**src/rtl/ks_subtractor_pipe_if.sv**
```systemverilog
// Operand/result handshake bundle for the pipelined Kogge-Stone subtractor.
// The producer drives operands and out_ready; the subtractor drives everything else.
interface ks_subtractor_pipe_if #(
    parameter int WIDTH = 16
);
    logic             in_valid;
    logic             in_ready;
    logic [WIDTH-1:0] a;
    logic [WIDTH-1:0] b;
    logic             bin;
    logic             out_valid;
    logic             out_ready;
    logic [WIDTH-1:0] diff;
    logic             bout;
    logic             ovf;
    logic             zero;

    modport master (
        output in_valid, a, b, bin, out_ready,
        input  in_ready, out_valid, diff, bout, ovf, zero
    );

    modport slave (
        input  in_valid, a, b, bin, out_ready,
        output in_ready, out_valid, diff, bout, ovf, zero
    );
endinterface

```
**src/rtl/ks_subtractor_pipe.sv**
```systemverilog
// Pipelined Kogge-Stone subtractor: diff = a - b - bin, computed as a + ~b + ~bin
// with one register per prefix level and a single global stall enable.
module ks_subtractor_pipe #(
    parameter int WIDTH = 16
) (
    input logic                 clk,
    input logic                 rst,
    ks_subtractor_pipe_if.slave bus
);
    localparam int LEVELS = $clog2(WIDTH);

    // Index k holds the state registered after prefix level k (k = 0 is the p/g stage).
    logic [LEVELS:0][WIDTH-1:0]   g_q;
    logic [LEVELS-1:0][WIDTH-1:0] p_q;
    logic [LEVELS:0][WIDTH-1:0]   po_q;
    logic [LEVELS:0]              v_q;
    logic [LEVELS:0]              cin_q;
    logic [LEVELS:0]              am_q;
    logic [LEVELS:0]              bm_q;

    logic [LEVELS:1][WIDTH-1:0]   g_nxt;
    logic [LEVELS-1:1][WIDTH-1:0] p_nxt;

    logic [WIDTH-1:0] p0;
    logic [WIDTH-1:0] g0;
    logic             cin0;
    logic [WIDTH-1:0] diff_n;
    logic             bout_n;
    logic             ovf_n;
    logic             zero_n;

    logic             out_valid_q;
    logic [WIDTH-1:0] diff_q;
    logic             bout_q;
    logic             ovf_q;
    logic             zero_q;
    logic             adv;

    assign adv          = !(out_valid_q && !bus.out_ready);
    assign bus.in_ready = adv;

    always_comb begin
        cin0  = ~bus.bin;
        p0    = bus.a ^ ~bus.b;
        g0    = bus.a & ~bus.b;
        // Gray cell at bit 0 absorbs the carry-in, so every prefix G becomes a true carry.
        g0[0] = (bus.a[0] & ~bus.b[0]) | (p0[0] & cin0);
    end

    always_comb begin
        g_nxt = '0;
        p_nxt = '0;
        for (int unsigned k = 1; k <= LEVELS; k++) begin
            g_nxt[k] = g_q[k-1];
            for (int unsigned i = (1 << (k - 1)); i < WIDTH; i++) begin
                g_nxt[k][i] = g_q[k-1][i] | (p_q[k-1][i] & g_q[k-1][i - (1 << (k - 1))]);
            end
        end
        // The last level never needs P, so propagate terms stop one level early.
        for (int unsigned k = 1; k < LEVELS; k++) begin
            p_nxt[k] = p_q[k-1];
            for (int unsigned i = (1 << (k - 1)); i < WIDTH; i++) begin
                p_nxt[k][i] = p_q[k-1][i] & p_q[k-1][i - (1 << (k - 1))];
            end
        end
    end

    always_comb begin
        diff_n = po_q[LEVELS] ^ {g_q[LEVELS][WIDTH-2:0], cin_q[LEVELS]};
        bout_n = ~g_q[LEVELS][WIDTH-1];
        ovf_n  = (am_q[LEVELS] != bm_q[LEVELS]) && (diff_n[WIDTH-1] != am_q[LEVELS]);
        zero_n = (diff_n == '0);
    end

    always_ff @(posedge clk) begin
        if (rst) begin
            v_q         <= '0;
            g_q         <= '0;
            p_q         <= '0;
            po_q        <= '0;
            cin_q       <= '0;
            am_q        <= '0;
            bm_q        <= '0;
            out_valid_q <= 1'b0;
            diff_q      <= '0;
            bout_q      <= 1'b0;
            ovf_q       <= 1'b0;
            zero_q      <= 1'b0;
        end else if (adv) begin
            v_q[0]   <= bus.in_valid;
            g_q[0]   <= g0;
            p_q[0]   <= p0;
            po_q[0]  <= p0;
            cin_q[0] <= cin0;
            am_q[0]  <= bus.a[WIDTH-1];
            bm_q[0]  <= bus.b[WIDTH-1];
            for (int unsigned k = 1; k <= LEVELS; k++) begin
                v_q[k]   <= v_q[k-1];
                g_q[k]   <= g_nxt[k];
                po_q[k]  <= po_q[k-1];
                cin_q[k] <= cin_q[k-1];
                am_q[k]  <= am_q[k-1];
                bm_q[k]  <= bm_q[k-1];
            end
            for (int unsigned k = 1; k < LEVELS; k++) begin
                p_q[k] <= p_nxt[k];
            end
            out_valid_q <= v_q[LEVELS];
            // Result fields only move when a real result arrives, so bubbles never expose junk.
            if (v_q[LEVELS]) begin
                diff_q <= diff_n;
                bout_q <= bout_n;
                ovf_q  <= ovf_n;
                zero_q <= zero_n;
            end
        end
    end

    assign bus.out_valid = out_valid_q;
    assign bus.diff      = diff_q;
    assign bus.bout      = bout_q;
    assign bus.ovf       = ovf_q;
    assign bus.zero      = zero_q;
endmodule

```
**src/flat_wrapper.sv**
```systemverilog
// flat-port wrapper written by rule: the top's interface ports become plain ports
module ks_subtractor_pipe_flat 
#(
    parameter int WIDTH = 16
)
  (clk, rst, bus_in_valid, bus_a, bus_b, bus_bin, bus_out_ready, bus_in_ready, bus_out_valid, bus_diff, bus_bout, bus_ovf, bus_zero);
  ks_subtractor_pipe_if #(.WIDTH(WIDTH)) bus_i ();
  input logic clk;
  input logic rst;
  input wire logic [$bits(bus_i.in_valid)-1:0] bus_in_valid;
  input wire logic [$bits(bus_i.a)-1:0] bus_a;
  input wire logic [$bits(bus_i.b)-1:0] bus_b;
  input wire logic [$bits(bus_i.bin)-1:0] bus_bin;
  input wire logic [$bits(bus_i.out_ready)-1:0] bus_out_ready;
  output wire logic [$bits(bus_i.in_ready)-1:0] bus_in_ready;
  output wire logic [$bits(bus_i.out_valid)-1:0] bus_out_valid;
  output wire logic [$bits(bus_i.diff)-1:0] bus_diff;
  output wire logic [$bits(bus_i.bout)-1:0] bus_bout;
  output wire logic [$bits(bus_i.ovf)-1:0] bus_ovf;
  output wire logic [$bits(bus_i.zero)-1:0] bus_zero;
  assign bus_i.in_valid = bus_in_valid;
  assign bus_i.a = bus_a;
  assign bus_i.b = bus_b;
  assign bus_i.bin = bus_bin;
  assign bus_i.out_ready = bus_out_ready;
  assign bus_in_ready = bus_i.in_ready;
  assign bus_out_valid = bus_i.out_valid;
  assign bus_diff = bus_i.diff;
  assign bus_bout = bus_i.bout;
  assign bus_ovf = bus_i.ovf;
  assign bus_zero = bus_i.zero;
  ks_subtractor_pipe #(.WIDTH(WIDTH)) u_core (.clk(clk), .rst(rst), .bus(bus_i));
endmodule
```
**config.mk**
```make
export PLATFORM = asap7
export DESIGN_NAME = ks_subtractor_pipe_flat
export DESIGN_NICKNAME = d
export VERILOG_FILES = /design/src/rtl/ks_subtractor_pipe_if.sv /design/src/rtl/ks_subtractor_pipe.sv /design/src/flat_wrapper.sv
export SDC_FILE = /design/constraint.sdc
export NUM_CORES = 1
export LEC_CHECK = 0
export ABC_AREA = 1
export CORE_ASPECT_RATIO = 0.6
export CORE_MARGIN = 1.2
export CORE_UTILIZATION = 35
export CORNER = BC
export DETAILED_ROUTE_END_ITERATION = 7
export DONT_BUFFER_PORTS = 1
export GPL_ROUTABILITY_DRIVEN = 0
export PLACE_DENSITY = 0.6
export SLEW_MARGIN = 5
export SYNTH_ARGS = -nofsm -noshare
export SYNTH_HDL_FRONTEND = slang
export SYNTH_SLANG_ARGS = --single-unit
```
**constraint.sdc**
```tcl
# times in ps, capacitances in fF
create_clock -name clk -period 160 [get_ports clk]
set_input_delay 24 -clock clk [delete_from_list [all_inputs] [get_ports clk]]
set_output_delay 24 -clock clk [all_outputs]
set_load 1 [all_outputs]
```
### After elaboration in Yosys (flattened, before gate mapping)

Index checks and enable logic that the tools add are counted.

* register bits: 248
* latch bits: 0
* bits in writable memories: 0
* bits in read-only memories: 0
* bits of input ports: 37
* output and inout port bits: 21
* memories kept: 0

* add/sub/neg operators: 0
* multipliers: 0
* divide/modulo/power cells: 0
* magnitude comparators: 0
* equality and inequality tests: 2
* shift-type cells: 0
* muxes and demuxes: 0
* bitwise gates (word level): 150
* reduce and logical (&&, ||, !) cells: 6

Operators with widths (number)
* 1-bit bitwise AND: 92
* 1-bit OR: 50
* 16-bit bitwise XOR: 2
* 16-bit bitwise AND: 1
* 16-bit zero test: 1
* 16-bit inverter: 1
* 1-bit inverter: 4
* 1-bit logical AND: 2
* 1-bit zero test: 2
* 1-bit != test: 2
* 2-bit AND reduction: 1

### Logic depth before layout (Yosys ltp)

Gate-level depths: netlist (run 1).

* depth after elaboration: 4
* depth in mapped cells: 7
* depth with buffers taken out: 6

### Worst setup path after synthesis (run 1)

No wires, ideal clock.

* kind: reg2reg
* start: reg u_core.out_valid_q (netlist: u_core.bus.out_valid)
* end: reg u_core.g_q[76] (netlist bit)
* library setup time: 15.1 ps
* arrival time: 140.5 ps
* required time: 144.9 ps
* path slack: 4.4 ps
* cell stages (with the launch flop): 7
* buffers on the path: 3
* period minus slack after synthesis: 155.6 ps
* cells stage by stage: DFFHQNx1 -> NOR2x2 -> BUFx3 -> BUFx6f -> BUFx6f -> AOI21x1 -> OA21x2

* word-level cells in the longest chain between the ends: 1

Ends and longest elaborated chain
* start, declared: line ks_subtractor_pipe.sv:32 `logic out_valid_q;`
* start signal, assigned: line ks_subtractor_pipe.sv:108 `out_valid_q <= v_q[LEVELS];`
* 1-bit logical AND: line ks_subtractor_pipe.sv:39 `assign adv = !(out_valid_q && !bus.out_ready);`
* end signal, assigned by index: line ks_subtractor_pipe.sv:99 `g_q[k] <= g_nxt[k];`
* end, declared: line ks_subtractor_pipe.sv:13 `logic [LEVELS:0][WIDTH-1:0] g_q;`

No other way between the ends.
A chain may end at the register's enable or synchronous reset.

### Worst setup path after layout (run 1)

* start: reg u_core.out_valid_q (netlist: u_core.bus.out_valid)
* end: out bus_in_ready

* word-level cells in the longest chain between the ends: 2

Ends and longest elaborated chain
* 1-bit logical AND: line ks_subtractor_pipe.sv:39
* 1-bit zero test: line ks_subtractor_pipe.sv:39
* end, declared: line flat_wrapper.sv:15 `output wire logic [$bits(bus_i.in_ready)-1:0] bus_in_ready;`

No other way between the ends.

==> results of run 1 <==
registers in the layout (all words and copies together), names as in the netlist:
signal                cells
u_core.am_q               5
u_core.p_q               49
u_core.bus.bout           1
u_core.p_nxt              1
u_core.bus.ovf            1
u_core.g_nxt             15
u_core.bus.out_valid      1
u_core.g_q               65
u_core.v_q                5
u_core.po_q              64
u_core.cin_q              5
u_core.bus.zero           1
u_core.bm_q               5
u_core.bus.diff          16
metrics by stage:
step / std cells / power (mW)
final: 1360 / 4.26
after global routing: 1360 / 4.36
after CTS: 1326 / 4.27
after detailed placement: 1194 / 2.76
after global placement: 1194 / 2.76
after floorplan: 1063 / 2.72
cells in the final DEF (no fill, tap or decap), types with 34 or more instances in the layout:
master / synthesis / layout
NOR2x1_ASAP7_75t_R: 87 / 83
OA21x2_ASAP7_75t_R: 75 / 75
NAND2x1_ASAP7_75t_R: 34 / 34
BUFx3_ASAP7_75t_R: 13 / 45
OA211x2_ASAP7_75t_R: 42 / 42
AND2x2_ASAP7_75t_R: 54 / 54
AOI21x1_ASAP7_75t_R: 107 / 107
INVx1_ASAP7_75t_R: 124 / 122
AO21x1_ASAP7_75t_R: 175 / 175
BUFx2_ASAP7_75t_R: 47 / 104
DFFHQNx1_ASAP7_75t_R: 234 / 234
power by group through the flow:
stage	clock [mW]	sequential, mW	combinational (mW)
finish	1.48	2.35	0.435
global route	1.55	2.35	0.457
CTS	1.49	2.35	0.421
detailed placement	0	2.43	0.332
global placement	0	2.43	0.330
floorplan	0	2.42	0.304
cells by family (layout without fill, tap and decap cells):
kind of cell	count (synthesis)	after routing	share of synthesized area (%)
xor+xnor	18	18	2.02
simple gates	181	181	11.4
flops	234	234	47.6
buf+inv	198	352	8.13
compound gates	432	432	30.9
worst min-delay path by stage:
stage / slack, ps / endpoint / startpoint
after floorplan: 28 / u_core.bm_q[0]$_SDFFE_PP0N_ / bus_b[15]
after global placement: 29 / u_core.bus.zero$_SDFFE_PP0P_ / rst
after detailed placement: 29 / u_core.bus.zero$_SDFFE_PP0P_ / rst
after CTS: 0.05 / u_core.p_q[6]$_SDFFE_PP0N_ / bus_b[6]
after global routing: 0.2 / u_core.cin_q[0]$_SDFFE_PP0N_ / bus_bin
final: 2 / u_core.p_q[8]$_SDFFE_PP0N_ / bus_b[8]
worst max-delay path: stages (launching register included):
cell and delay (ps):
DFFHQNx1_ASAP7_75t_R 47, NOR2x2_ASAP7_75t_R 13, BUFx6f_ASAP7_75t_R 16, INVx8_ASAP7_75t_R 5
BUFx12f_ASAP7_75t_R 11, BUFx12f_ASAP7_75t_R 12
cell type report:
| class | instances | area, um^2 |
|---|---|---|
| inverter | 126 | 5.72 |
| tap | 143 | 4.17 |
| sequential | 234 | 68.2 |
| timing repair buffer | 208 | 22.6 |
| clock inverter | 3 | 0.539 |
| fill | 1920 | 232 |
| multi-input combinational | 631 | 63.6 |
| clock buffer | 15 | 3.92 |
layer usage:
metal  up-vias  track usage [%]
M7           -                0
M6           0                0
M5           0             1.13
M4          61             1.34
M3         324             11.7
M2        5212             17.0
M1        3801                -
what timing repair did:
action                     4_1_cts  5_1_grt
gates cloned                     4       11
setup endpoints to repair      124      234
setup buffers                    7       22
hold buffers                   103        1
hold endpoints to repair       121        1
pin swaps                        1        1
==> flow_summary.yaml, run 1 <==
drt:
  route.detailed.drc: 0
  detailedRoute.firstIterationViolations: 187
  dr_wl_m4_um: 159
  final_antenna_net_count: 0
  finalWirelength_um: 2860
  m3RoutedLength_um: 1250
  avgViaCountPerCell: 6.91
  top_signal_layer_used: "M5"
  m2_length_um: 1380
  wire_per_inst_um: 2.10
  firstDrtPassIters: 4
  vias: 9398
yosys:
  ys_types: 21
  synth_top_flop_cell: "DFFHQNx1_ASAP7_75t_R"
  post_synthesis_net_count: 1100
  async_flop_share_pct: 0
  synth.yosys.seq_area_share_pct: 47.6
  postSynthRegisterBits: 234
  synth_top_area_cell: "DFFHQNx1_ASAP7_75t_R"
  synth.cell_area_um2: 143
  postSynthAreaPerCell_um2: 0.135
  synth.top_cells.by_area: "DFFHQNx1_ASAP7_75t_R (48%), AO21x1_ASAP7_75t_R (11%), AOI21x1_ASAP7_75t_R (8.7%)"
  synth_top_area_share_pct: 47.6
  yosys_warnings: 1
  synthesis.instances: 1063
  netlist_top_cells_count: "DFFHQNx1_ASAP7_75t_R (234), AO21x1_ASAP7_75t_R (175), INVx1_ASAP7_75t_R (124)"
  count_leader_synth: "DFFHQNx1_ASAP7_75t_R"
cells_and_area:
  syn2layout_area_growth_pct: 17.8
  post_route_cells_drive_above_1_share_pct: 34.8
  num_antenna_cells: 0
  finish.instance_area_um2: 169
  utilization_pct: 42.1
  final_nets: 1251
floorplanning:
  io_pins: 58
  core_area_um2: 401
  die-area_um2: 515
  die_height_um: 18.1
  rows: 57
  start_util_pct: 35.8
  floorplan.die.width_um: 28.5
setup_path:
  endpoint_of_the_most_critical_setup_path: "bus_in_ready"
  timing.critical_path.from_type: "register"
  r2r_slack_ps: -34
  worstSetupEndpointType: "output pin"
  rr_endpoint: "u_core.p_q[5]$_SDFFE_PP0N_"
  cp.arrival_ps: 172
  worstRegToRegCells: 10
  startpoint: "u_core.bus.out_valid$_SDFFE_PP0N_"
  critPathMaxFanout: 5
  startpoint_to_endpoint_class_of_the_critical_path: "register to output pin"
  crit_required_ps: 136
  worst_r2r_startpoint: "u_core.bus.out_valid$_SDFFE_PP0N_"
pwr:
  share_comb_of_total_power_pct: 10.2
  proportion_of_power_drawn_by_the_clock_network_pct: 34.6
  worst_ir_drop_vdd_mv: 11.3
  switching_share_pct: 24.2
  powerDensity_nw_per_um2: 25300
  p_int_mw: 3.23
  p_leak_nw: 119
  switching_power_mw: 1.03
  power.sequential.fraction_pct: 55.1
timing:
  final.setup_skew_ps: 6.43
  totalNegativeSetupSlack_ps: -3692
  timing.slew.headroom_pct: 40.0
  finalCriticalPeriod_ps: 196
  ratio_of_final_minimum_period_to_clock_period_pct: 123
  worst_pin_slew_ps: 192
  rsz0062_at_grt: "yes"
  finalSetupViolCount: 229
  achievable_frequency_mhz: 5100
  fin_hold_ws_ps: 1.90
  postLayoutSetupSlackWorst_ps: -36.2
  final-hold-violation-count: 0
  final_max_slew_viol_count: 0
clocking:
  cts_buffers: 13
  tritoncts: "built"
  cts_root_buffer: "BUFx8_ASAP7_75t_R"
  ctsHtreeMaxLevel: 1
  ctsLongestPathBuffers: 3
  cts.clk_slew.worst_paths_ps: 19
  clk_latency_ps: 63
  clock-sinks: 234
placement:
  dp_worst_setup_slack_ps: -10.3
  port_buffers: 0
  place.detailed.hpwl_um: 1860
  dpl_cell_area_um2: 148
hold_path:
  hold_critical_path_depth: 5
  holdCritPathClass: "input port to register"
global_routing:
  grt_max_degree: 103
  grt_pass1_vias: 8563
  track_usage_pct: 6.39
  grt_first_pass_wirelength_um: 4370
  gr-total-overflow: 0
status:
  failed_checks: "negative setup slack"
  run_status: "finished with violations"
flow_run:
  drv_cap: 0
(Power assumes the default switching activity.)
==> inputs of run 2 (changes only) <==
--- a/config.mk
+++ b/config.mk
@@ -14,6 +14,7 @@
 export DONT_BUFFER_PORTS = 1
 export GPL_ROUTABILITY_DRIVEN = 0
 export PLACE_DENSITY = 0.6
+export SETUP_SLACK_MARGIN = 15.0
 export SLEW_MARGIN = 5
 export SYNTH_ARGS = -nofsm -noshare
 export SYNTH_HDL_FRONTEND = slang
==> flow_summary.yaml, run 2 (synthesis results as in run 1) <==
flow_run:
  drv_cap: 0
setup_path:
  timing.critical_path.from_type: "register"
  worstSetupEndpointType: "register"
  cp_top_family: "simple AND/OR/NAND/NOR gates"
  crit_required_ps: 208
  critPathMaxFanout: 7
  cp_slowest_stage_delay_ps: 46
  cp.arrival_ps: 234
  critPathBufInv: 3
  worstRegToRegCells: 9
  critical_path_depth: 9
  r2r_slack_ps: -26
  startpoint_to_endpoint_class_of_the_critical_path: "register to register"
  cp_cell_sequence: "NOR2x2 > BUFx6f > BUFx12f > NOR2x2 > BUFx6f > NAND3x1 > NOR2x1 > NAND3x1 > AOI21x1"
  worst_path_max_delay_cell: "DFFHQNx1_ASAP7_75t_R"
global_routing:
  grt_util_m4_pct: 1.19
  gr_util_m2_pct: 18.5
  grt_first_pass_wirelength_um: 4620
  busiest_layer: "M2"
  gr-total-overflow: 0
  grt_pass1_vias: 8643
  grt_util_m3_pct: 12.2
  track_usage_pct: 6.80
  grt_max_degree: 104
drt:
  m3RoutedLength_um: 1280
  firstDrtPassIters: 4
  detailedRoute.firstIterationViolations: 251
  finalWirelength_um: 2990
  route.detailed.drc: 0
  vias: 9508
  m2_length_um: 1410
  avgViaCountPerCell: 6.96
  dr_wl_m4_um: 200
  wire_per_inst_um: 2.19
  final_antenna_net_count: 0
placement:
  placed_cells_incl_taps: 1196
  place.detailed.hpwl_um: 1870
  dp_worst_setup_slack_ps: -11.4
  port_buffers: 0
clocking:
  cts_root_buffer: "BUFx8_ASAP7_75t_R"
  clk_latency_ps: 62
  cts.clk_slew.worst_paths_ps: 17
  ctsLongestPathBuffers: 3
  clock-sinks: 234
  cts_buffers: 13
  tritoncts: "built"
  ctsHtreeMaxLevel: 1
timing:
  finalCriticalPeriod_ps: 186
  worst_pin_slew_ps: 179
  final.setup_skew_ps: 6.53
  final_max_slew_viol_count: 0
  rsz0062_at_grt: "yes"
  achievable_frequency_mhz: 5380
  timing.slew.headroom_pct: 44.1
  finalSetupViolCount: 234
  ratio_of_final_minimum_period_to_clock_period_pct: 116
  final-hold-violation-count: 2
  fin_hold_ws_ps: -7.25
  postLayoutSetupSlackWorst_ps: -26.0
hold_path:
  hold_critical_path_depth: 2
  holdCritPathClass: "input port to register"
floorplanning:
  die-area_um2: 515
  die_height_um: 18.1
  core_area_um2: 401
  io_pins: 58
  start_util_pct: 35.8
  rows: 57
  floorplan.die.width_um: 28.5
status:
  failed_checks: "negative hold slack, negative setup slack"
  run_status: "finished with violations"
cells_and_area:
  most_common_library_cell_in_the_layout_ignoring_fill_and_taps: "DFFHQNx1_ASAP7_75t_R"
  instances_no_fill: 1366
  num_antenna_cells: 0
  final_nets: 1256
  reg.largest.list: "u_core.g_q (65), u_core.po_q (64), u_core.p_q (49)"
  largest_register_ffs: 65
  syn2layout_area_growth_pct: 22.0
  post_route_cells_drive_above_1_share_pct: 36.9
  regMostFlops: "u_core.g_q"
  fillers: 1914
  final_cell_mix: "DFFHQNx1_ASAP7_75t_R (234), AO21x1_ASAP7_75t_R (175), INVx1_ASAP7_75t_R (123)"
pwr:
  p_leak_nw: 125
  powerDensity_nw_per_um2: 25300
  worst_ir_drop_vdd_mv: 10.1
run 2: cell types whose count changed in the layout (fill, tap and decap cells not counted), moves of 10 or more:
cell                 before  now
BUFx12f_ASAP7_75t_R      24   39
NOR2x1_ASAP7_75t_R       83   61
BUFx3_ASAP7_75t_R        45   35
NOR2x2_ASAP7_75t_R        5   27
BUFx6f_ASAP7_75t_R       24   34
run 2: power breakdown:
| group | switching [mW] | total, mW | internal [mW] | leakage (nW) |
|---|---|---|---|---|
| clock | 0.776 | 1.62 | 0.849 | 4.89 |
| combinational | 0.204 | 0.448 | 0.244 | 81.6 |
| sequential | 0.0590 | 2.35 | 2.30 | 38.3 |
run 2: metal layers:
layer  vias to the layer above  share of wire [%]
M5                           0                3.0
M6                           0                  0
M4                          63                6.7
M7                           -                  0
M3                         371                 43
M2                        5262                 47
M1                        3812                  -
run 2: what timing repair did:
item                                    4_1_cts  5_1_grt
setup buffers                                21        8
pin swaps                                     8       24
hold buffers                                 85       13
endpoints found under the setup margin      233      236
endpoints found under the hold margin       121       95
gates resized for setup                     115       64
cloned                                       20        4
run 2: area by class of cell:
cell class / count / area (um^2) / share of cell area (%)
repair inverters: 1 / 0.102 / 0.0584
multi-input cells: 631 / 65.2 / 37.3
well taps: 143 / 4.17 / 2.39
repair buffers: 212 / 26.2 / 15.0
inverters: 126 / 5.63 / 3.22
clock buffers: 17 / 4.75 / 2.72
flip-flops and latches: 234 / 68.2 / 39.1
clock inverters: 2 / 0.423 / 0.242
run 2: worst paths after layout:
| kind | from | endpoint |
|---|---|---|
| setup / recovery | u_core.bus.out_valid$_SDFFE_PP0N_ | u_core.bus.zero$_SDFFE_PP0P_ |
| hold / removal | rst | u_core.bus.zero$_SDFFE_PP0P_ |
| setup reg to reg | u_core.bus.out_valid$_SDFFE_PP0N_ | u_core.bus.zero$_SDFFE_PP0P_ |
| hold reg to reg | u_core.v_q[1]$_SDFFE_PP0N_ | u_core.v_q[2]$_SDFFE_PP0N_ |
run 2: through the flow:
step | utilization, % | instance area [um^2] | power (mW) | TNS, ps | hold WS (ps)
CTS | 42.1 | 169 | 4.40 | -2539 | -34.2
finish | 43.6 | 175 | 4.43 | -3294 | -7.25
floorplan | - | 145 | 2.72 | 0 | 27.9
global route | 43.6 | 175 | 4.52 | -4494 | 0.121
global placement | 36.9 | 148 | 2.76 | -160 | 29.1
detailed placement | 36.9 | 148 | 2.76 | -246 | 29.2
